This run uses the ASAP7 PDK with modified .lib files. The gates' delay, capacitance and power values were changed, so the results differ from those of the original ASAP7. The other PDK files (.lef, .gds, wire RC) are unchanged.

$ cat config.mk
export PLATFORM = asap7
export DESIGN_NAME = zero_scan_engine
export DESIGN_NICKNAME = d
export VERILOG_FILES = /design/src/rtl/zero_scan_pkg.sv /design/src/rtl/zero_count_chunk.sv /design/src/rtl/zero_scan_engine.sv
export SDC_FILE = /design/constraint.sdc
export NUM_CORES = 1
export LEC_CHECK = 0
export BUFFER_PORTS_ARGS = -buffer_cell BUFx3_ASAP7_75t_R
export CAP_MARGIN = 40
export CORE_ASPECT_RATIO = 1.4
export CORE_UTILIZATION = 50
export CORNER = TC
export DETAILED_ROUTE_END_ITERATION = 8
export PLACE_DENSITY = 0.74
export SYNTH_ARGS = -nofsm -noshare
export SYNTH_HDL_FRONTEND = slang
export SYNTH_SLANG_ARGS = --single-unit
export TC_NLDM_LIB_FILES = /design/modified/asap7sc7p5t_AO_RVT_TT_nldm_211120.lib /design/modified/asap7sc7p5t_INVBUF_RVT_TT_nldm_220122.lib /design/modified/asap7sc7p5t_OA_RVT_TT_nldm_211120.lib /design/modified/asap7sc7p5t_SIMPLE_RVT_TT_nldm_211120.lib /design/modified/asap7sc7p5t_SEQ_RVT_TT_nldm_220123.lib
$ cat constraint.sdc
# times in ps, capacitances in fF
create_clock -name clk -period 867 [get_ports clk]
set_clock_uncertainty 5 [all_clocks]
set_input_delay 43.35 -clock clk [delete_from_list [all_inputs] [get_ports clk]]
set_output_delay 43.35 -clock clk [all_outputs]
set_load 0.5 [all_outputs]
$ cat src/rtl/zero_scan_pkg.sv
// Shared definitions for the zero scan engine.
// Holds the FSM state encoding and the scan-mode encoding used by the top
// level and by the testbench.
package zero_scan_pkg;

  typedef logic [1:0] zs_state_t;

  // FSM states
  localparam zs_state_t ST_IDLE = 2'd0;
  localparam zs_state_t ST_SCAN = 2'd1;
  localparam zs_state_t ST_DONE = 2'd2;

  // Scan mode: which end of the word the zero count starts from
  localparam logic ZS_TRAILING = 1'b0;
  localparam logic ZS_LEADING  = 1'b1;

endpackage

$ cat src/rtl/zero_count_chunk.sv
// Combinational trailing-zero counter for one chunk.
// Ports:
//   i_chunk : CHUNK_WIDTH-bit slice to examine
//   o_count : number of zeros below the lowest set bit (CHUNK_WIDTH if none)
//   o_zero  : chunk is all zeros
module zero_count_chunk #(
  parameter int CHUNK_WIDTH = 8
) (
  input  logic [CHUNK_WIDTH-1:0]      i_chunk,
  output logic [$clog2(CHUNK_WIDTH):0] o_count,
  output logic                         o_zero
);

  localparam int CNT_W = $clog2(CHUNK_WIDTH) + 1;

  // Priority search from the top down so the lowest set bit is the last to win
  always_comb begin
    o_count = CNT_W'(CHUNK_WIDTH);
    for (int i = CHUNK_WIDTH - 1; i >= 0; i--) begin
      o_count = i_chunk[i] ? CNT_W'(i) : o_count;
    end
    o_zero = (i_chunk == {CHUNK_WIDTH{1'b0}});
  end

endmodule

$ cat src/rtl/zero_scan_engine.sv
// Multi-cycle leading/trailing zero counter.
// A captured word is scanned one chunk per cycle starting at the LSB
// (trailing mode) or the MSB (leading mode); the scan stops at the first
// nonzero chunk.
// Ports:
//   clk, resetn          : clock, asynchronous active-low reset
//   din, mode            : word to scan and scan direction (0 trailing, 1 leading)
//   in_valid, in_ready   : input handshake (ready only when idle)
//   dout, dout_zero      : zero count and all-zero flag
//   out_valid, out_ready : output handshake
module zero_scan_engine
  import zero_scan_pkg::*;
#(
  parameter int DATA_WIDTH  = 32,
  parameter int CHUNK_WIDTH = 8
) (
  input  logic                        clk,
  input  logic                        resetn,
  input  logic [DATA_WIDTH-1:0]       din,
  input  logic                        mode,
  input  logic                        in_valid,
  output logic                        in_ready,
  output logic [$clog2(DATA_WIDTH):0] dout,
  output logic                        dout_zero,
  output logic                        out_valid,
  input  logic                        out_ready
);

  localparam int NUM_CHUNKS = DATA_WIDTH / CHUNK_WIDTH;
  localparam int K_W        = (NUM_CHUNKS > 1) ? $clog2(NUM_CHUNKS) : 1;
  localparam int OUT_W      = $clog2(DATA_WIDTH) + 1;
  localparam int CNT_W      = $clog2(CHUNK_WIDTH) + 1;
  localparam logic [K_W-1:0] K_LAST = K_W'(NUM_CHUNKS - 1);

  if ((DATA_WIDTH % CHUNK_WIDTH) != 0) begin : g_bad_chunk_width
    $error("zero_scan_engine: DATA_WIDTH must be a multiple of CHUNK_WIDTH");
  end

  zs_state_t             r_state;
  logic [DATA_WIDTH-1:0] r_data;
  logic                  r_mode;
  logic [K_W-1:0]        r_k;
  logic [OUT_W-1:0]      r_dout;
  logic                  r_dout_zero;
  logic                  r_out_valid;

  int                     w_base;
  logic [CHUNK_WIDTH-1:0] w_chunk_sel;
  logic [CHUNK_WIDTH-1:0] w_chunk_cnt;
  logic [CNT_W-1:0]       w_local;
  logic                   w_chunk_zero;
  logic [OUT_W-1:0]       w_hit_count;

  // Select chunk k from the scan end; leading mode reverses it so the single
  // trailing counter yields the leading-zero count
  always_comb begin
    w_base = (r_mode == ZS_LEADING) ? (NUM_CHUNKS - 1 - int'(r_k)) * CHUNK_WIDTH
                                    : int'(r_k) * CHUNK_WIDTH;
    w_chunk_sel = r_data[w_base +: CHUNK_WIDTH];
    for (int i = 0; i < CHUNK_WIDTH; i++) begin
      w_chunk_cnt[i] = (r_mode == ZS_LEADING) ? w_chunk_sel[CHUNK_WIDTH-1-i] : w_chunk_sel[i];
    end
  end

  zero_count_chunk #(
    .CHUNK_WIDTH(CHUNK_WIDTH)
  ) u_count (
    .i_chunk (w_chunk_cnt),
    .o_count (w_local),
    .o_zero  (w_chunk_zero)
  );

  // Full count = zeros in the chunks already skipped plus the local count
  always_comb begin
    w_hit_count = OUT_W'(int'(r_k) * CHUNK_WIDTH) + OUT_W'(w_local);
  end

  // Scan FSM: capture, chunk-by-chunk scan, then hold the result until taken.
  // DONE spends one cycle before raising out_valid, giving the hit-in-chunk-k
  // result at T+2+k after acceptance at T.
  always_ff @(posedge clk or negedge resetn) begin
    if (!resetn) begin
      r_state     <= ST_IDLE;
      r_data      <= {DATA_WIDTH{1'b0}};
      r_mode      <= ZS_TRAILING;
      r_k         <= {K_W{1'b0}};
      r_dout      <= {OUT_W{1'b0}};
      r_dout_zero <= 1'b0;
      r_out_valid <= 1'b0;
    end else begin
      case (r_state)
        ST_IDLE: begin
          if (in_valid) begin
            r_data  <= din;
            r_mode  <= mode;
            r_k     <= {K_W{1'b0}};
            r_state <= ST_SCAN;
          end
        end
        ST_SCAN: begin
          if (!w_chunk_zero) begin
            r_dout      <= w_hit_count;
            r_dout_zero <= 1'b0;
            r_state     <= ST_DONE;
          end else if (r_k == K_LAST) begin
            r_dout      <= OUT_W'(DATA_WIDTH);
            r_dout_zero <= 1'b1;
            r_state     <= ST_DONE;
          end else begin
            r_k <= r_k + K_W'(1);
          end
        end
        ST_DONE: begin
          if (!r_out_valid) begin
            r_out_valid <= 1'b1;
          end else if (out_ready) begin
            r_out_valid <= 1'b0;
            r_k         <= {K_W{1'b0}};
            r_state     <= ST_IDLE;
          end
        end
        default: begin
          r_state     <= ST_IDLE;
          r_k         <= {K_W{1'b0}};
          r_out_valid <= 1'b0;
        end
      endcase
    end
  end

  // Input acceptance depends only on the current state
  always_comb begin
    in_ready = (r_state == ST_IDLE);
  end

  assign dout      = r_dout;
  assign dout_zero = r_dout_zero;
  assign out_valid = r_out_valid;

endmodule

$ cat asap7_excerpts/config.mk
# Excerpt of asap7/config.mk
# The design's config.mk overrides what is set with ?=.
export DONT_USE_CELLS          = *x1p*_ASAP7* *xp*_ASAP7*
export DONT_USE_CELLS          += SDF* ICG*
export IO_PLACER_H             ?= M4
export IO_PLACER_V             ?= M5
export PLACE_DENSITY ?= 0.60
export MIN_ROUTING_LAYER       ?= M2
export MIN_CLK_ROUTING_LAYER   ?= M4
export MAX_ROUTING_LAYER       ?= M7
$ cat asap7_excerpts/tech.lef
# Excerpt of asap7/lef/asap7_tech_1x_201209.lef
LAYER M1
  TYPE ROUTING ;
  DIRECTION VERTICAL ;
  PITCH 0.036 ;
  WIDTH 0.018 ;
END M1
LAYER M2
  TYPE ROUTING ;
  DIRECTION HORIZONTAL ;
  WIDTH 0.018 ;
  PITCH 0.045 0.036 ;
END M2
LAYER M3
  TYPE ROUTING ;
  DIRECTION VERTICAL ;
  PITCH 0.036 ;
  WIDTH 0.018 ;
END M3
LAYER M4
  TYPE ROUTING ;
  DIRECTION HORIZONTAL ;
  PITCH 0.048 ;
  WIDTH 0.024 ;
END M4
LAYER M5
  TYPE ROUTING ;
  DIRECTION VERTICAL ;
  PITCH 0.048 ;
  WIDTH 0.024 ;
END M5
LAYER M6
  TYPE ROUTING ;
  DIRECTION HORIZONTAL ;
  PITCH 0.064 ;
  WIDTH 0.032 ;
END M6
LAYER M7
  TYPE ROUTING ;
  DIRECTION VERTICAL ;
  PITCH 0.064 ;
  WIDTH 0.032 ;
  TYPE ROUTING ;
  DIRECTION VERTICAL ;
END M7
# Excerpt of asap7/lef/asap7sc7p5t_28_R_1x_220121a.lef
SITE asap7sc7p5t
  CLASS CORE ;
  SIZE 0.054 BY 0.270 ;
END asap7sc7p5t
$ cat asap7_excerpts/setRC.tcl
# Excerpt of asap7/setRC.tcl
# Resistance in kohm and capacitance in fF, per um of wire. Final timing uses extracted values instead.
set_layer_rc -layer M2 -resistance 4.62311E-02 -capacitance 1.84542E-01
set_layer_rc -layer M3 -resistance 3.63251E-02 -capacitance 1.53955E-01
set_layer_rc -layer M4 -resistance 2.03083E-02 -capacitance 1.89434E-01
set_layer_rc -layer M5 -resistance 1.93005E-02 -capacitance 1.71593E-01
set_layer_rc -layer M6 -resistance 1.18619E-02 -capacitance 1.76146E-01
set_layer_rc -layer M7 -resistance 1.25311E-02 -capacitance 1.47030E-01
set_wire_rc -signal -resistance 3.23151E-02 -capacitance 1.73323E-01
set_wire_rc -clock -resistance 5.13971E-02 -capacitance 1.44549E-01
$ cat asap7_excerpts/modified/cells.lib
/* modified .lib (not the original values) */
/* An excerpt, not the whole library; the values are the modified ones that the flow read. Cells:
   for some kinds of gate, the type with the most instances after synthesis of the first run. It
   also covers part of the worst setup path after synthesis of the first run. Delay tables are given
   for some arcs of that path, cut to the rows and columns near its slews and loads. Where several
   tables fit an arc's edges, the slowest sets its delay; tables that set no delay on this path are
   left out. The other tables are samples, cut to their first index points. Units and nominal
   conditions, the same in each file, are given once. Everything else is left out. */
/* /design/modified/asap7sc7p5t_AO_RVT_TT_nldm_211120.lib (modified) */
library (asap7sc7p5t_AO_RVT_TT_nldm_211120) {
  delay_model : table_lookup;
  capacitive_load_unit (1,ff);
  leakage_power_unit : "1pW";
  time_unit : "1ps";
  voltage_unit : "1V";
  input_threshold_pct_fall : 50;
  input_threshold_pct_rise : 50;
  nom_voltage : 0.7;
  output_threshold_pct_fall : 50;
  output_threshold_pct_rise : 50;
  slew_lower_threshold_pct_fall : 10;
  slew_lower_threshold_pct_rise : 10;
  slew_upper_threshold_pct_fall : 90;
  slew_upper_threshold_pct_rise : 90;
  lu_table_template (delay_template_7x7_x1) {
    variable_1 : input_net_transition;
    variable_2 : total_output_net_capacitance;
  }
  power_lut_template (power_template_7x7_x1) {
    variable_1 : input_transition_time;
    variable_2 : total_output_net_capacitance;
  }
  cell (AO21x1_ASAP7_75t_R) {
    area : 0.08748;
    leakage_power () {
      value : 106.773;
    }
    pin (Y) {
      direction : output;
      function : "(A1 * A2) + (B)";
      internal_power () {
        related_pin : "B";
        when : "(!A1 * !A2)";
        rise_power (power_template_7x7_x1) {
          index_1 ("5, 10, 20");
          index_2 ("0.72, 1.44");
          values ( \
            "0.0808576, 0.0841008", \
            "0.0775296, 0.0805896", \
            "0.0742688, 0.0768478" \
          );
        }
      }
    }
    pin (A1) {
      direction : input;
      capacitance : 0.522663;
      rise_capacitance : 0.522663;
      fall_capacitance : 0.51463;
    }
    pin (A2) {
      direction : input;
      capacitance : 0.535819;
      rise_capacitance : 0.535819;
      fall_capacitance : 0.535433;
    }
    pin (B) {
      direction : input;
      capacitance : 0.536493;
      rise_capacitance : 0.530639;
      fall_capacitance : 0.536493;
    }
  }
  cell (AO21x2_ASAP7_75t_R) {
    area : 0.10206;
    pin (Y) {
      direction : output;
      function : "(A1 * A2) + (B)";
      timing () {
        related_pin : "A1";
        timing_sense : positive_unate;
        timing_type : combinational;
        cell_fall (delay_template_7x7_x1) {
          index_1 ("5, 10, 20, 40");
          index_2 ("1.44, 2.88, 5.76");
          values ( \
            "23.8012, 27.2256, 32.8484", \
            "25.1779, 28.5847, 34.2202", \
            "28.4029, 31.806, 37.4451", \
            "34.4623, 37.8868, 43.5278" \
          );
        }
      }
    }
    pin (A1) {
      direction : input;
      capacitance : 0.522959;
      rise_capacitance : 0.522959;
      fall_capacitance : 0.51584;
    }
    pin (A2) {
      direction : input;
      capacitance : 0.537492;
      rise_capacitance : 0.537492;
      fall_capacitance : 0.537114;
    }
    pin (B) {
      direction : input;
      capacitance : 0.538099;
      rise_capacitance : 0.531294;
      fall_capacitance : 0.538099;
    }
  }
}
/* /design/modified/asap7sc7p5t_INVBUF_RVT_TT_nldm_220122.lib (modified) */
library (asap7sc7p5t_INVBUF_RVT_TT_nldm_211120) {
  lu_table_template (delay_template_7x7_x1) {
    variable_1 : input_net_transition;
    variable_2 : total_output_net_capacitance;
  }
  cell (BUFx2_ASAP7_75t_R) {
    area : 0.0729;
    leakage_power () {
      value : 141.883;
    }
    pin (Y) {
      direction : output;
      function : "A";
    }
    pin (A) {
      direction : input;
      capacitance : 0.523593;
      rise_capacitance : 0.523593;
      fall_capacitance : 0.523545;
    }
  }
  cell (BUFx6f_ASAP7_75t_R) {
    area : 0.1458;
    pin (Y) {
      direction : output;
      function : "A";
      timing () {
        related_pin : "A";
        timing_sense : positive_unate;
        timing_type : combinational;
        cell_fall (delay_template_7x7_x1) {
          index_1 ("10, 20, 40, 80");
          index_2 ("2.88, 5.76");
          values ( \
            "21.0461, 23.7241", \
            "25.2999, 27.9399", \
            "32.4557, 35.2267", \
            "42.3384, 45.3548" \
          );
        }
      }
    }
    pin (A) {
      direction : input;
      capacitance : 1.17881;
      rise_capacitance : 1.17766;
      fall_capacitance : 1.17881;
    }
  }
  cell (INVx1_ASAP7_75t_R) {
    area : 0.04374;
    leakage_power () {
      value : 65.9949;
    }
    pin (Y) {
      direction : output;
      function : "!A";
      timing () {
        related_pin : "A";
        timing_sense : negative_unate;
        timing_type : combinational;
        cell_rise (delay_template_7x7_x1) {
          index_1 ("5, 10");
          index_2 ("0.72, 1.44, 2.88");
          values ( \
            "9.4628, 13.4825, 21.3384", \
            "11.9181, 15.9138, 23.7187" \
          );
        }
      }
    }
    pin (A) {
      direction : input;
      capacitance : 0.539337;
      rise_capacitance : 0.539337;
      fall_capacitance : 0.539093;
    }
  }
}
/* /design/modified/asap7sc7p5t_OA_RVT_TT_nldm_211120.lib (modified) */
library (asap7sc7p5t_OA_RVT_TT_nldm_211120) {
  lu_table_template (delay_template_7x7_x1) {
    variable_1 : input_net_transition;
    variable_2 : total_output_net_capacitance;
  }
  cell (OA211x2_ASAP7_75t_R) {
    area : 0.11664;
    leakage_power () {
      value : 145.77;
    }
    pin (Y) {
      direction : output;
      function : "(A1 * B * C) + (A2 * B * C)";
    }
    pin (A1) {
      direction : input;
      capacitance : 0.488092;
      rise_capacitance : 0.483123;
      fall_capacitance : 0.488092;
    }
    pin (A2) {
      direction : input;
      capacitance : 0.516908;
      rise_capacitance : 0.516651;
      fall_capacitance : 0.516908;
    }
    pin (B) {
      direction : input;
      capacitance : 0.393812;
      rise_capacitance : 0.393812;
      fall_capacitance : 0.387549;
    }
    pin (C) {
      direction : input;
      capacitance : 0.404454;
      rise_capacitance : 0.404454;
      fall_capacitance : 0.395856;
    }
  }
  cell (OA22x2_ASAP7_75t_R) {
    area : 0.1458;
    pin (Y) {
      direction : output;
      function : "(A1 * B1) + (A1 * B2) + (A2 * B1) + (A2 * B2)";
      timing () {
        related_pin : "B1";
        timing_sense : positive_unate;
        timing_type : combinational;
        when : "(A1 * A2 * !B2)";
        cell_fall (delay_template_7x7_x1) {
          index_1 ("5, 10");
          index_2 ("1.44, 2.88");
          values ( \
            "35.6516, 40.4449", \
            "37.4616, 42.2977" \
          );
        }
      }
    }
    pin (A1) {
      direction : input;
      capacitance : 0.547235;
      rise_capacitance : 0.540577;
      fall_capacitance : 0.547235;
    }
    pin (A2) {
      direction : input;
      capacitance : 0.585863;
      rise_capacitance : 0.585863;
      fall_capacitance : 0.585277;
    }
    pin (B1) {
      direction : input;
      capacitance : 0.500152;
      rise_capacitance : 0.500072;
      fall_capacitance : 0.500152;
    }
    pin (B2) {
      direction : input;
      capacitance : 0.554659;
      rise_capacitance : 0.554659;
      fall_capacitance : 0.547861;
    }
  }
}
/* /design/modified/asap7sc7p5t_SIMPLE_RVT_TT_nldm_211120.lib (modified) */
library (asap7sc7p5t_SIMPLE_RVT_TT_nldm_211120) {
  lu_table_template (delay_template_7x7_x1) {
    variable_1 : input_net_transition;
    variable_2 : total_output_net_capacitance;
  }
  power_lut_template (power_template_7x7_x1) {
    variable_1 : input_transition_time;
    variable_2 : total_output_net_capacitance;
  }
  cell (AND2x2_ASAP7_75t_R) {
    area : 0.08748;
    leakage_power () {
      value : 202.211;
    }
    pin (Y) {
      direction : output;
      function : "(A * B)";
      timing () {
        related_pin : "B";
        timing_sense : positive_unate;
        timing_type : combinational;
        cell_fall (delay_template_7x7_x1) {
          index_1 ("10, 20, 40");
          index_2 ("1.44, 2.88, 5.76");
          values ( \
            "25.2514, 29.0476, 35.5075", \
            "29.7344, 33.506, 39.9837", \
            "37.6158, 41.5182, 47.9759" \
          );
        }
      }
      internal_power () {
        related_pin : "B";
        rise_power (power_template_7x7_x1) {
          index_1 ("5, 10");
          index_2 ("1.44, 2.88, 5.76");
          values ( \
            "0.131323, 0.137268, 0.143356", \
            "0.128786, 0.134666, 0.140894" \
          );
        }
      }
    }
    pin (A) {
      direction : input;
      capacitance : 0.343161;
      rise_capacitance : 0.343161;
      fall_capacitance : 0.333773;
    }
    pin (B) {
      direction : input;
      capacitance : 0.373689;
      rise_capacitance : 0.373478;
      fall_capacitance : 0.373689;
    }
  }
  cell (NAND2x1_ASAP7_75t_R) {
    area : 0.08748;
    leakage_power () {
      value : 94.8849;
    }
    pin (Y) {
      direction : output;
      function : "(!A) + (!B)";
    }
    pin (A) {
      direction : input;
      capacitance : 0.81195;
      rise_capacitance : 0.81195;
      fall_capacitance : 0.782256;
    }
    pin (B) {
      direction : input;
      capacitance : 0.812071;
      rise_capacitance : 0.810851;
      fall_capacitance : 0.812071;
    }
  }
  cell (NAND2x2_ASAP7_75t_R) {
    area : 0.1458;
    pin (Y) {
      direction : output;
      function : "(!A) + (!B)";
      timing () {
        related_pin : "A";
        timing_sense : negative_unate;
        timing_type : combinational;
        cell_rise (delay_template_7x7_x1) {
          index_1 ("20, 40, 80");
          index_2 ("1.44, 2.88");
          values ( \
            "22.3739, 26.7267", \
            "30.3023, 36.1553", \
            "41.3313, 49.5943" \
          );
        }
      }
    }
    pin (A) {
      direction : input;
      capacitance : 1.57608;
      rise_capacitance : 1.57608;
      fall_capacitance : 1.51498;
    }
    pin (B) {
      direction : input;
      capacitance : 1.67241;
      rise_capacitance : 1.67127;
      fall_capacitance : 1.67241;
    }
  }
  cell (NOR2x1_ASAP7_75t_R) {
    area : 0.08748;
    leakage_power () {
      value : 60.7265;
    }
    pin (Y) {
      direction : output;
      function : "(!A * !B)";
      timing () {
        related_pin : "A";
        timing_sense : negative_unate;
        timing_type : combinational;
        cell_rise (delay_template_7x7_x1) {
          index_1 ("5, 10");
          index_2 ("0.72, 1.44, 2.88");
          values ( \
            "10.0658, 13.1087, 19.1032", \
            "11.6966, 14.7635, 20.7891" \
          );
        }
      }
    }
    pin (A) {
      direction : input;
      capacitance : 0.921251;
      rise_capacitance : 0.886644;
      fall_capacitance : 0.921251;
    }
    pin (B) {
      direction : input;
      capacitance : 0.935806;
      rise_capacitance : 0.935806;
      fall_capacitance : 0.933533;
    }
  }
  cell (OR2x2_ASAP7_75t_R) {
    area : 0.08748;
    leakage_power () {
      value : 121.651;
    }
    pin (Y) {
      direction : output;
      function : "(A) + (B)";
      timing () {
        related_pin : "A";
        timing_sense : positive_unate;
        timing_type : combinational;
        cell_rise (delay_template_7x7_x1) {
          index_1 ("5, 10");
          index_2 ("1.44, 2.88");
          values ( \
            "24.1102, 28.5065", \
            "26.4091, 30.8262" \
          );
        }
      }
    }
    pin (A) {
      direction : input;
      capacitance : 0.3395;
      rise_capacitance : 0.331957;
      fall_capacitance : 0.3395;
    }
    pin (B) {
      direction : input;
      capacitance : 0.348912;
      rise_capacitance : 0.348912;
      fall_capacitance : 0.348105;
    }
  }
  cell (TIEHIx1_ASAP7_75t_R) {
    area : 0.04374;
    leakage_power () {
      value : 0.920675;
    }
    pin (H) {
      direction : output;
      function : "1";
    }
  }
}
/* /design/modified/asap7sc7p5t_SEQ_RVT_TT_nldm_220123.lib (modified) */
library (asap7sc7p5t_SEQ_RVT_TT_nldm_220123) {
  lu_table_template (delay_template_7x7) {
    variable_1 : input_net_transition;
    variable_2 : total_output_net_capacitance;
  }
  power_lut_template (passive_power_template_7x1) {
    variable_1 : input_transition_time;
  }
  cell (DFFASRHQNx1_ASAP7_75t_R) {
    area : 0.37908;
    leakage_power () {
      value : 282.784;
    }
    pin (QN) {
      direction : output;
      function : "IQN";
      timing () {
        related_pin : "CLK";
        timing_sense : non_unate;
        timing_type : rising_edge;
        cell_fall (delay_template_7x7) {
          index_1 ("5, 10");
          index_2 ("1.44, 2.88");
          values ( \
            "66.8529, 77.2985", \
            "68.8366, 79.2872" \
          );
        }
      }
    }
    pin (CLK) {
      direction : input;
      capacitance : 0.361061;
      rise_capacitance : 0.361061;
      fall_capacitance : 0.359655;
      internal_power () {
        when : "(!D * !RESETN * !SETN * !QN)";
        rise_power (passive_power_template_7x1) {
          index_1 ("5, 10");
          values ( \
            "0.18157, 0.179593" \
          );
        }
      }
    }
    pin (D) {
      direction : input;
      capacitance : 0.43811;
      rise_capacitance : 0.43811;
      fall_capacitance : 0.435829;
    }
    pin (RESETN) {
      direction : input;
      capacitance : 0.577036;
      rise_capacitance : 0.577036;
      fall_capacitance : 0.575113;
    }
    pin (SETN) {
      direction : input;
      capacitance : 0.841971;
      rise_capacitance : 0.840247;
      fall_capacitance : 0.841971;
    }
    ff (IQN,IQNN) {
      clear : "!SETN";
      clocked_on : "CLK";
      next_state : "!D";
      preset : "!RESETN";
    }
  }
}
Results with the modified .lib:
# ---- The excerpt's cells in the synthesized netlist of the first run
# cell_type n area_um2
set synth_cells_by_type {}
lappend synth_cells_by_type {AO21x1 71 6.211}
lappend synth_cells_by_type {DFFASRHQNx1 44 16.680}
lappend synth_cells_by_type {AND2x2 35 3.062}
lappend synth_cells_by_type {NOR2x1 34 2.974}
lappend synth_cells_by_type {BUFx2 13 0.948}
lappend synth_cells_by_type {OR2x2 11 0.962}
lappend synth_cells_by_type {INVx1 11 0.481}
lappend synth_cells_by_type {OA211x2 10 1.166}
lappend synth_cells_by_type {OA22x2 9 1.312}
lappend synth_cells_by_type {NAND2x1 8 0.700}
lappend synth_cells_by_type {BUFx6f 5 0.729}
lappend synth_cells_by_type {NAND2x2 1 0.146}
lappend synth_cells_by_type {AO21x2 1 0.102}
lappend synth_cells_by_type {TIEHIx1 1 0.044}
lappend synth_cells_by_type {{other types (14)} 26 2.843}
lappend synth_cells_by_type {{all cells} 280 38.360}

# ---- Cell delays on the worst setup path before layout of the first run
# OpenSTA, ideal clock, no wires.
dict set report synth_path_start {
  path_kind {register to register}
  launch_clock_arrival_ps 0.0
}
# cell_type pins edges in_slew_ps load_fF cell_delay_ps t_out_ps
set synth_arcs {}
lappend synth_arcs {DFFASRHQNx1 {CLK to QN} {rise to fall} 0.0 2.22 70.5 70.5}
lappend synth_arcs {BUFx6f {A to Y} {fall to fall} 38.4 5.35 34.2 104.7}
lappend synth_arcs {BUFx6f {A to Y} {fall to fall} 14.0 3.70 23.5 128.2}
lappend synth_arcs {AND2x2 {B to Y} {fall to fall} 10.6 0.54 23.2 151.4}
lappend synth_arcs {AO21x1 {B to Y} {fall to fall} 9.6 0.50 20.6 172.0}
lappend synth_arcs {OA22x2 {B1 to Y} {fall to fall} 8.9 0.40 33.6 205.6}
lappend synth_arcs {OA211x2 {C to Y} {fall to fall} 12.9 1.75 55.5 261.1}
lappend synth_arcs {AND4x1 {D to Y} {fall to fall} 22.8 1.81 32.0 293.1}
lappend synth_arcs {AO21x2 {A1 to Y} {fall to fall} 19.1 4.50 34.7 327.8}
lappend synth_arcs {NAND2x2 {A to Y} {fall to rise} 21.4 2.04 24.8 352.6}
lappend synth_arcs {OA21x2 {A1 to Y} {rise to rise} 26.7 0.44 34.5 387.1}
dict set report synth_path_end {
  arrival_ps 387.1
  t_required_ps 838.6
  setup_slack_ps 451.5
}

Results with the modified .lib:
==> flow_metrics.py, run 1 <==
metrics = {
    "outcome": {
        "outcome": "finished with violations",
        "violations": "negative hold slack",
    },
    "die": {
        "initial_utilization_pct": 50.91,
        "dieHeight_microns": 12.36,
        "rows": 38,
        "die-area_sq_um": 116.2,
        "ios": 46,
        "die_x_microns": 9.402,
        "core-area_sq_um": 75.35,
    },
    "pwr": {
        "peakVddDrop_mv": 1.885,
        "power.leakage_nw": 33.05,
        "power.density_nw_per_um2": 7025,
    },
    "critical_path": {
        "critPathRequiredTime_ps": 910,
        "worstPathArrival_ps": 561,
        "startpoint_type": "register",
        "path_class": "register to register",
        "endpoint_kind": "register",
        "critPathMaxFanout": 38,
    },
    "routing": {
        "drtPass1Iterations": 4,
        "wl_m2_microns": 250,
        "first_iter_violations": 73,
        "wl_m3_microns": 357,
        "vias": 2796,
        "drc_errors": 0,
        "vias_per_cell": 5.911,
        "wl_per_cell_microns": 1.463,
        "wl_m4_microns": 50,
        "wl_microns": 692,
        "drtAntennaViolNets": 0,
    },
    "sta": {
        "tns_ps": 0,
        "slew_headroom_pct": 52.82,
        "fin_crit_ps": 518.7,
        "worst_pin_slew_ps": 151.0,
        "rsz0062_at_grt": "no",
        "fmax_ghz": 1.928,
        "finalHoldViolCount": 3,
        "timing.hold.ws_ps": -0.4915,
        "setup_viol": 0,
        "timing.final.crit_share_pct": 59.83,
        "slew_violations": 0,
    },
    "place": {
        "hpwlAfterDp_microns": 492.1,
        "io_buffers": 45,
        "dpl_cell_area_sq_um": 45.10,
        "gp_congestion": 0.5575,
        "dp.cells": 428,
    },
    "grt": {
        "grtUsageTotal_pct": 7.763,
        "grt_max_degree": 45,
        "grt_pass1_vias": 2776,
        "overflow": 0,
        "grt_pass1_wl_microns": 1174,
    },
    "final_layout": {
        "utilization_pct": 64.22,
        "multiInputGateArea_sq_um": 19.22,
        "stdcell_count": 473,
        "layout.nets": 433,
        "syn2layout_area_growth_pct": 26.15,
        "drive_gt1_share_pct": 43.32,
        "final_area_sq_um": 48.39,
        "layout.area.seq_sq_um": 16.68,
        "diodes": 0,
        "fill_cells": 428,
    },
    "clock_tree": {
        "hold_buffers": 34,
        "clock-sinks": 44,
        "numCtsBuffers": 5,
        "htree_levels": 2,
        "ctsLongestPathBuffers": 2,
        "cts_resized": 0,
        "clk_pin_slew_ps": 39,
        "root_buffer": "BUFx2",
        "cts_tree": "built",
        "postCtsSetupBuffers": 0,
        "insertion_delay_ps": 64,
    },
    "logic_synthesis": {
        "synth.top_cells.by_area": "DFFASRHQNx1, AO21x1, AND2x2",
        "avgSynthCellArea_sq_um": 0.1370,
        "seq_area_frac_synth_pct": 43.48,
        "ys.flop_type": "DFFASRHQNx1",
        "synthArstFlopShare_pct": 100.0,
        "ys_warn_count": 1,
        "synth_top_area_share_pct": 43.48,
        "synth_cell_types": 28,
        "syn_inst": 280,
        "yosys_register_bits": 44,
        "yosysTopAreaCell": "DFFASRHQNx1",
        "synth_area_sq_um": 38.36,
    },
    "hold_path": {
        "hold_class": "primary input to asynchronous set/reset pin",
    },
    "run": {
        "drv_cap": 0,
    },
}
[critical path, stage by stage (launching register included)]
cell         delay (ps)
DFFASRHQNx1          73
BUFx3                48
INVx2                97
AO21x1               37
OA22x2               30
OA211x2              44
AND4x2               54
AO21x2               35
AND3x1               36
AO31x2               25
[final cells by class]
class | instances | area share, %
tie cells | 44 | 3.977
multi-input cells | 203 | 39.71
repair buffers | 85 | 14.73
clock inverters | 2 | 0.2410
well taps | 76 | 4.580
clock buffers | 6 | 0.9943
inverters | 13 | 1.296
flip-flops and latches | 44 | 34.47
[per-stage QoR]
stage	total power, mW	worst slack, ps
finish	0.3399	348.3
CTS	0.3409	358.2
global placement	0.3057	376.2
floorplan	0.2896	451.5
detailed placement	0.3120	364.5
global route	0.3567	332.0
[where the power goes]
part | internal (mW) | leakage [nW] | switching, mW
Combinational | 0.123 | 25.1 | 0.0985
Clock | 0.0100 | 0.646 | 0.0160
Sequential | 0.0670 | 7.29 | 0.0255
Total | 0.200 | 33.1 | 0.140
[cells by family (layout without fill, tap and decap cells)]
kind of cell	after synthesis	in the layout	synth area share [%]
simple gates	99	99	23.00
compound gates	104	104	27.10
buf+inv	32	106	6.309
other cells	1	44	0.1140
flops	44	44	43.48
[path summary, 6_finish.rpt]
| check | from | slack [ps] | end | cells past startpoint |
|---|---|---|---|---|
| setup / recovery | r_k[0] | 348 | dout[0] | 9 |
| hold / removal | resetn | -0.5 | out_valid | 2 |
| setup reg to reg | r_k[0] | 348 | dout[0] | 9 |
| hold reg to reg | out_valid | 76 | out_valid | 2 |
| max in group asynchronous | resetn | 821 | r_data[11] | 2 |
| min in group clk | din[8] | 4 | r_data[8] | 3 |
[Yosys cell counts (2+ instances only)]
master       number
AO21x1           71
DFFASRHQNx1      44
AND2x2           35
NOR2x1           34
BUFx2            13
INVx1            11
OR2x2            11
OA211x2          10
OA22x2            9
NAND2x1           8
AND3x1            6
OA21x2            6
BUFx6f            5
AOI21x1           2
OAI21x1           2
[routing by layer]
metal / up-vias / GRT usage, % / share of wire (%)
M7: - / 0 / 0
M6: 0 / 0 / 0
M5: 0 / 3.109 / 4.9
M4: 26 / 2.681 / 7.2
M2: 1518 / 14.73 / 36
M3: 119 / 17.26 / 52
M1: 1133 / - / -
[placed cells by master (no fill, tap or decap), types with 2 or more instances in the layout]
cell type	n
INVx1	11
BUFx3	47
OA21x2	6
NOR2x1	34
NAND2x1	8
OA211x2	10
AND2x2	35
OR2x2	11
AND3x1	6
OAI21x1	2
DFFASRHQNx1	44
TIEHIx1	44
OA22x2	9
INVx2	3
AOI21x1	2
AO21x1	71
BUFx2	42
[sequential cells by signal, summed over array words and instances (netlist names)]
signal,cells
out_valid,1
r_k,2
dout,6
r_data,32
r_state,2
r_mode,1
Power figures use the tool's default switching activity.
==> run 2, diff against run 1 <==
- ABC_AREA: not set -> 1
- PLACE_DENSITY: 0.74 -> 0.73
- clock period: 867 -> 500 ps (I/O delays scaled with it)
Results with the modified .lib:
==> run 2 against run 1 <==
  * The run now ends clean
  * Wire length rose by 24%
  * Via count grew 23%
  * Critical path depth rose by 4
  * Final cell count increased by 32%
  * Utilization grew 1.2 points
  * Fmax rose by 10%
  * Non-clock buffer count grew 38
  * Setup slack got worse by 320 ps
  * Worst hold slack better by 9.9 ps
  * Global-route usage rose by 0.54 points
  * Largest cell class unchanged
  * Highest routed layer unchanged
==> flow_metrics.py, run 2 <==
metrics = {
    "critical_path": {
        "startpoint_type": "register",
        "critPathRequiredTime_ps": 544,
        "path_cells": "XNOR2x2, BUFx6f, AOI21x1, NAND2x1, AOI21x1, NOR2x1, NAND2x1, NOR2x1, AOI21x1, NOR2x2, NOR2x1, NOR2x1, INVx2",
        "path_class": "register to register",
        "worstPathArrival_ps": 516,
        "critical_path.slowest_cell": "DFFASRHQNx1",
        "endpoint_kind": "register",
        "critical_path.most_common_cell": "NOR2x1",
        "crit_path_max_incr_delay_ps": 102,
        "critPathMaxFanout": 32,
    },
    "final_layout": {
        "drive_gt1_share_pct": 26.02,
        "final_common_cell": "AOI21x1",
        "fill_cells": 552,
        "layout_common_cells": "AOI21x1, NAND2x1, BUFx2",
        "regMostFlops": "r_data",
        "largest_reg_flops": 32,
        "diodes": 0,
        "layout.nets": 577,
        "syn2layout_area_growth_pct": 27.79,
    },
    "die": {
        "core-area_sq_um": 92.47,
        "dieHeight_microns": 13.51,
        "die_x_microns": 10.22,
        "ios": 46,
        "die-area_sq_um": 138.1,
        "initial_utilization_pct": 51.18,
        "rows": 42,
    },
    "clock_tree": {
        "cts_resized": 0,
        "htree_levels": 2,
        "ctsLongestPathBuffers": 2,
        "clk_pin_slew_ps": 25,
        "insertion_delay_ps": 67,
        "numCtsBuffers": 5,
        "root_buffer": "BUFx4",
        "cts_tree": "built",
        "clock-sinks": 44,
    },
    "logic_synthesis": {
        "ys.flop_type": "DFFASRHQNx1",
        "ys_warn_count": 1,
        "synthArstFlopShare_pct": 100.0,
        "synth_area_sq_um": 47.33,
        "synth_cell_types": 22,
        "yosys.cell_count.top_type": "AOI21x1",
        "avgSynthCellArea_sq_um": 0.1223,
        "synth.top_cells.by_area": "DFFASRHQNx1, AOI21x1, NAND2x1",
        "yosys_register_bits": 44,
        "synth_common_cells": "AOI21x1, NAND2x1, NOR2x1",
        "synth_top_area_share_pct": 35.24,
        "syn_inst": 387,
        "yosysTopAreaCell": "DFFASRHQNx1",
        "seq_area_frac_synth_pct": 35.24,
    },
    "place": {
        "io_buffers": 45,
        "gp_congestion": 0.5696,
        "hpwlAfterDp_microns": 647,
    },
    "sta": {
        "slew_violations": 0,
        "slew_headroom_pct": 43.56,
        "timing.hold.ws_ps": 9.366,
        "tns_ps": 0,
        "finalHoldViolCount": 0,
        "worst_pin_slew_ps": 180.6,
        "timing.final.crit_share_pct": 94.30,
        "fmax_ghz": 2.121,
        "rsz0062_at_grt": "no",
        "fin_crit_ps": 471.5,
        "setup_viol": 0,
    },
    "grt": {
        "grt_max_degree": 45,
        "grt_pass1_vias": 3450,
        "overflow": 0,
        "grtUsageTotal_pct": 8.300,
        "grt_pass1_wl_microns": 1478,
    },
    "run": {
        "drv_cap": 0,
    },
    "routing": {
        "drtAntennaViolNets": 0,
        "wl_microns": 861,
        "vias": 3443,
        "drtPass1Iterations": 4,
        "drc_errors": 0,
        "first_iter_violations": 63,
        "wl_per_cell_microns": 1.384,
        "vias_per_cell": 5.535,
    },
    "outcome": {
        "outcome": "completed",
    },
    "hold_path": {
        "hold_class": "primary input to register",
    },
}
## run 2: cell count changes after synthesis, sizes merged, moves of 11 or more
cell / before / now
NOR2: 34 / 67
OR2: 11 / 0
AND2: 36 / 1
INV: 13 / 56
AO21: 72 / 36
AOI21: 2 / 72
NAND2: 9 / 71
## run 2: metrics by stage
stage	area, sq um	std cells	worst slack, ps	utilization [%]
2_1_floorplan	49.21	430	66.27	-
3_3_place_gp	54.34	545	27.37	58.77
3_5_place_dp	54.66	546	21.97	59.11
4_1_cts	60.13	619	20.61	65.03
5_1_grt	60.48	622	7.750	65.41
6_report	60.48	622	28.51	65.41
## run 2: cells by family after synthesis
logic type | after synthesis | synth area share [%]
xor gates and xnor gates | 4 | 1.356
and+or+nand+nor | 145 | 27.54
other | 1 | 0.09242
DFF | 44 | 35.24
buffers and inverters | 77 | 9.427
AOI/OAI and AO/OA | 116 | 26.34
## run 2: worst max-delay path: cells and delay by family (launching register included)
| kind | cells | cell delay (ps) |
|---|---|---|
| xor+xnor | 1 | 50 |
| compound gates | 3 | 76 |
| flops | 1 | 102 |
| simple gates | 7 | 157 |
| buf+inv | 2 | 46 |
## run 2: metal layers
layer	track usage, %	vias to the layer above	wire (microns)
M7	0	-	0
M5	2.947	0	37
M4	2.155	36	41
M1	-	1465	-
M2	15.81	1833	297
M3	19.09	109	485
M6	0	0	0
## run 2: layout make-up
cell class,count,area [sq um],area share [%]
repair buffers,123,10.12,16.73
clock buffers,5,0.5103,0.8438
multi-input cells,266,26.32,43.51
well taps,84,2.449,4.050
inverters,56,2.479,4.098
tie cells,44,1.925,3.182
flip-flops and latches,44,16.68,27.58
## run 2: path summary, 6_finish.rpt
kind / start / end / slack [ps] / cells past startpoint
max in group asynchronous: resetn / r_data[17] / 433 / 3
min in group asynchronous: resetn / r_data[2] / 18 / 3
worst max register to register: r_mode / dout[1] / 29 / 13
worst max-delay path: r_mode / dout[1] / 29 / 13
worst min-delay path: din[26] / r_data[26] / 9 / 4
worst min register to register: dout[4] / dout[4] / 73 / 2
## run 2: repair_timing
item | CTS | global route
endpoints found under the setup margin | 0 | 4
hold buffers | 68 | 0
endpoints found under the hold margin | 77 | 0
setup buffers | 0 | 2
Power of run 2 is not shown: default switching activity piles up to over one toggle a cycle in this logic, so the estimate is an artifact.
==> run 3, diff against run 2 <==
- CORE_UTILIZATION: 50 -> 35
- PLACE_DENSITY: 0.73 -> 0.56
- SYNTH_HIERARCHICAL: not set -> 1
- SYNTH_MINIMUM_KEEP_SIZE: not set -> 0
Results with the modified .lib:
==> run 3 against run 2 <==
  * Setup slack got worse by 7.7 ps
  * Via count is 15% lower
  * First-iteration DRC count shrank 44%
  * Utilization fell by 17 points
  * Die area up 22%
  * Synthesized cell count is 20% lower
  * Sequential cell count is 1 higher
  * Area after synthesis shrank 11%
  * Worst hold slack lost 3.0 ps
  * Fmax shrank 1.6%
  * Critical path depth grew 2
  * Highest routed layer unchanged
==> flow_metrics.py, run 3 <==
metrics = {
    "die": {
        "die_x_microns": 11.25,
        "ios": 46,
        "core-area_sq_um": 116.5,
        "dieHeight_microns": 14.94,
        "initial_utilization_pct": 35.96,
        "rows": 47,
        "die-area_sq_um": 168.0,
    },
    "logic_synthesis": {
        "ys.flop_type": "DFFASRHQNx1",
        "synth_cell_types": 28,
        "yosys_register_bits": 45,
        "synth_common_cells": "INVx1, DFFASRHQNx1, NOR2x1",
        "synth_top_area_share_pct": 40.72,
        "synth_area_sq_um": 41.89,
        "yosysTopAreaCell": "DFFASRHQNx1",
        "yosys.cell_count.top_type": "INVx1",
        "synthArstFlopShare_pct": 100.0,
        "avgSynthCellArea_sq_um": 0.1356,
        "ys_warn_count": 33,
        "seq_area_frac_synth_pct": 40.72,
        "syn_inst": 309,
        "synth.top_cells.by_area": "DFFASRHQNx1, AOI21x1, NOR2x1",
    },
    "pwr": {
        "power.leakage_nw": 36.87,
        "peakVddDrop_mv": 2.982,
        "power_mw": 0.6569,
        "power.density_nw_per_um2": 11730,
    },
    "hold_path": {
        "hold_class": "primary input to register",
        "min_path_cells": 4,
    },
    "critical_path": {
        "startpoint_type": "register",
        "critPathRequiredTime_ps": 544,
        "reg2reg_slack_ps": 21,
        "worstPathArrival_ps": 523,
        "critPathMaxFanout": 8,
        "path_class": "register to register",
        "endpoint_kind": "register",
        "worstRegToRegCells": 15,
    },
    "place": {
        "dp.cells": 484,
        "hpwlAfterDp_microns": 573.6,
        "io_buffers": 45,
        "gp_congestion": 0.5249,
        "dp_slack_ps": -18.40,
    },
    "grt": {
        "grt_pass1_wl_microns": 1268,
        "grtUsageTotal_pct": 5.822,
        "overflow": 0,
        "grt_max_degree": 46,
        "grt_pass1_vias": 3020,
    },
    "clock_tree": {
        "cts_tree": "built",
        "insertion_delay_ps": 68,
        "clock-sinks": 45,
        "root_buffer": "BUFx4",
        "numCtsBuffers": 5,
        "htree_levels": 2,
        "ctsLongestPathBuffers": 2,
        "clk_pin_slew_ps": 28,
    },
    "routing": {
        "vias_per_cell": 5.148,
        "first_iter_violations": 35,
        "drtPass1Iterations": 3,
        "drc_errors": 0,
        "wl_per_cell_microns": 1.286,
        "drtAntennaViolNets": 0,
        "vias": 2914,
        "wl_microns": 728,
    },
    "sta": {
        "fin_crit_ps": 479.2,
        "fin_ws_ps": 20.84,
        "fmax_ghz": 2.087,
        "setup_viol": 0,
        "worst_pin_slew_ps": 192.1,
        "finalHoldViolCount": 0,
        "timing.final.crit_share_pct": 95.83,
        "rsz0062_at_grt": "no",
        "slew_headroom_pct": 39.98,
        "slew_violations": 0,
    },
    "final_layout": {
        "layout.nets": 508,
        "syn2layout_area_growth_pct": 33.66,
        "largest_reg_flops": 32,
        "final_common_cell": "BUFx2",
        "regMostFlops": "r_data",
        "diodes": 0,
        "drive_gt1_share_pct": 38.56,
        "stdcell_count": 566,
        "layout_common_cells": "BUFx2, INVx1, BUFx3",
    },
    "run": {
        "drv_cap": 0,
    },
    "outcome": {
        "outcome": "completed",
    },
}
[run 3: cell types whose count changed in the layout (fill, tap and decap cells not counted), moves of 3 or more]
cell | previous run | this run
AOI21x1 | 72 | 39
AOI22x1 | 0 | 5
INVx4 | 0 | 3
NAND2x1 | 71 | 13
NAND2x2 | 0 | 21
NOR2x1 | 66 | 42
NOR2x2 | 1 | 10
NOR3x1 | 3 | 0
[run 3: final timing paths]
path | start | endpoint
setup / recovery | r_mode | dout[4]
hold / removal | din[24] | r_data[24]
setup reg to reg | r_mode | dout[4]
hold reg to reg | dout[5] | dout[5]
max in group asynchronous | resetn | r_data[30]
min in group asynchronous | resetn | out_valid
[run 3: critical path: stages (launching register included)]
cell         delay (ps)
DFFASRHQNx1          94
XNOR2x2              51
BUFx6f               33
NAND2x2              24
NAND2x2              19
AOI21x1              19
NOR2x2               18
NOR2x2               14
AND2x4               25
AND3x1               32
INVx1                17
AOI21x1              24
NOR2x2               24
INVx4                27
AOI22x1              16
INVx1                14
[run 3: where the power goes]
group / total, mW / switching [mW] / leakage [nW] / internal [mW]
Sequential: 0.149 / 0.0336 / 7.38 / 0.116
Clock: 0.0569 / 0.0298 / 1.01 / 0.0271
Combinational: 0.451 / 0.275 / 28.5 / 0.176
[run 3: area by class of cell]
type | count | area (sq um)
tie cells | 45 | 1.968
clock inverters | 2 | 0.1604
inverters | 61 | 2.799
flip-flops and latches | 45 | 17.06
clock buffers | 6 | 0.6269
fillers | 697 | 60.51
well taps | 94 | 2.741
multi-input cells | 186 | 20.31
repair buffers | 127 | 10.32
[run 3: metrics by stage]
stage,utilization (%),hold slack [ps],instance area (sq um),TNS (ps)
2_1_floorplan,-,-4.337,43.81,0
3_3_place_gp,42.54,43.62,49.56,-12.34
3_5_place_dp,42.54,43.76,49.56,-62.78
4_1_cts,47.92,4.528,55.83,0
5_1_grt,48.06,2.987,55.99,0
6_report,48.06,6.352,55.99,0
[run 3: cells by family (layout without fill, tap and decap cells)]
logic type	after synthesis	count (layout)	synth area share [%]
AOI/OAI and AO/OA	87	87	22.31
DFF	45	45	40.72
xor gates and xnor gates	6	6	2.297
buffers and inverters	77	196	10.82
other	1	45	0.1044
and+or+nand+nor	93	93	23.74
[run 3: layer usage]
metal	routed length (microns)	track usage, %	share of wire, %	vias to the layer above
M6	0	0	0	0
M1	-	-	-	1226
M4	31	1.658	4.3	28
M2	252	10.70	35	1593
M5	35	2.583	4.8	0
M3	408	13.14	56	67
M7	0	0	0	-
[run 3: timing repair]
item / CTS / global route
resized for setup: 0 / 2
hold buffers: 70 / 0
setup endpoints to repair: 6 / 6
setup buffers: 3 / 1
pin swaps: 1 / 1
hold endpoints to repair: 82 / 0
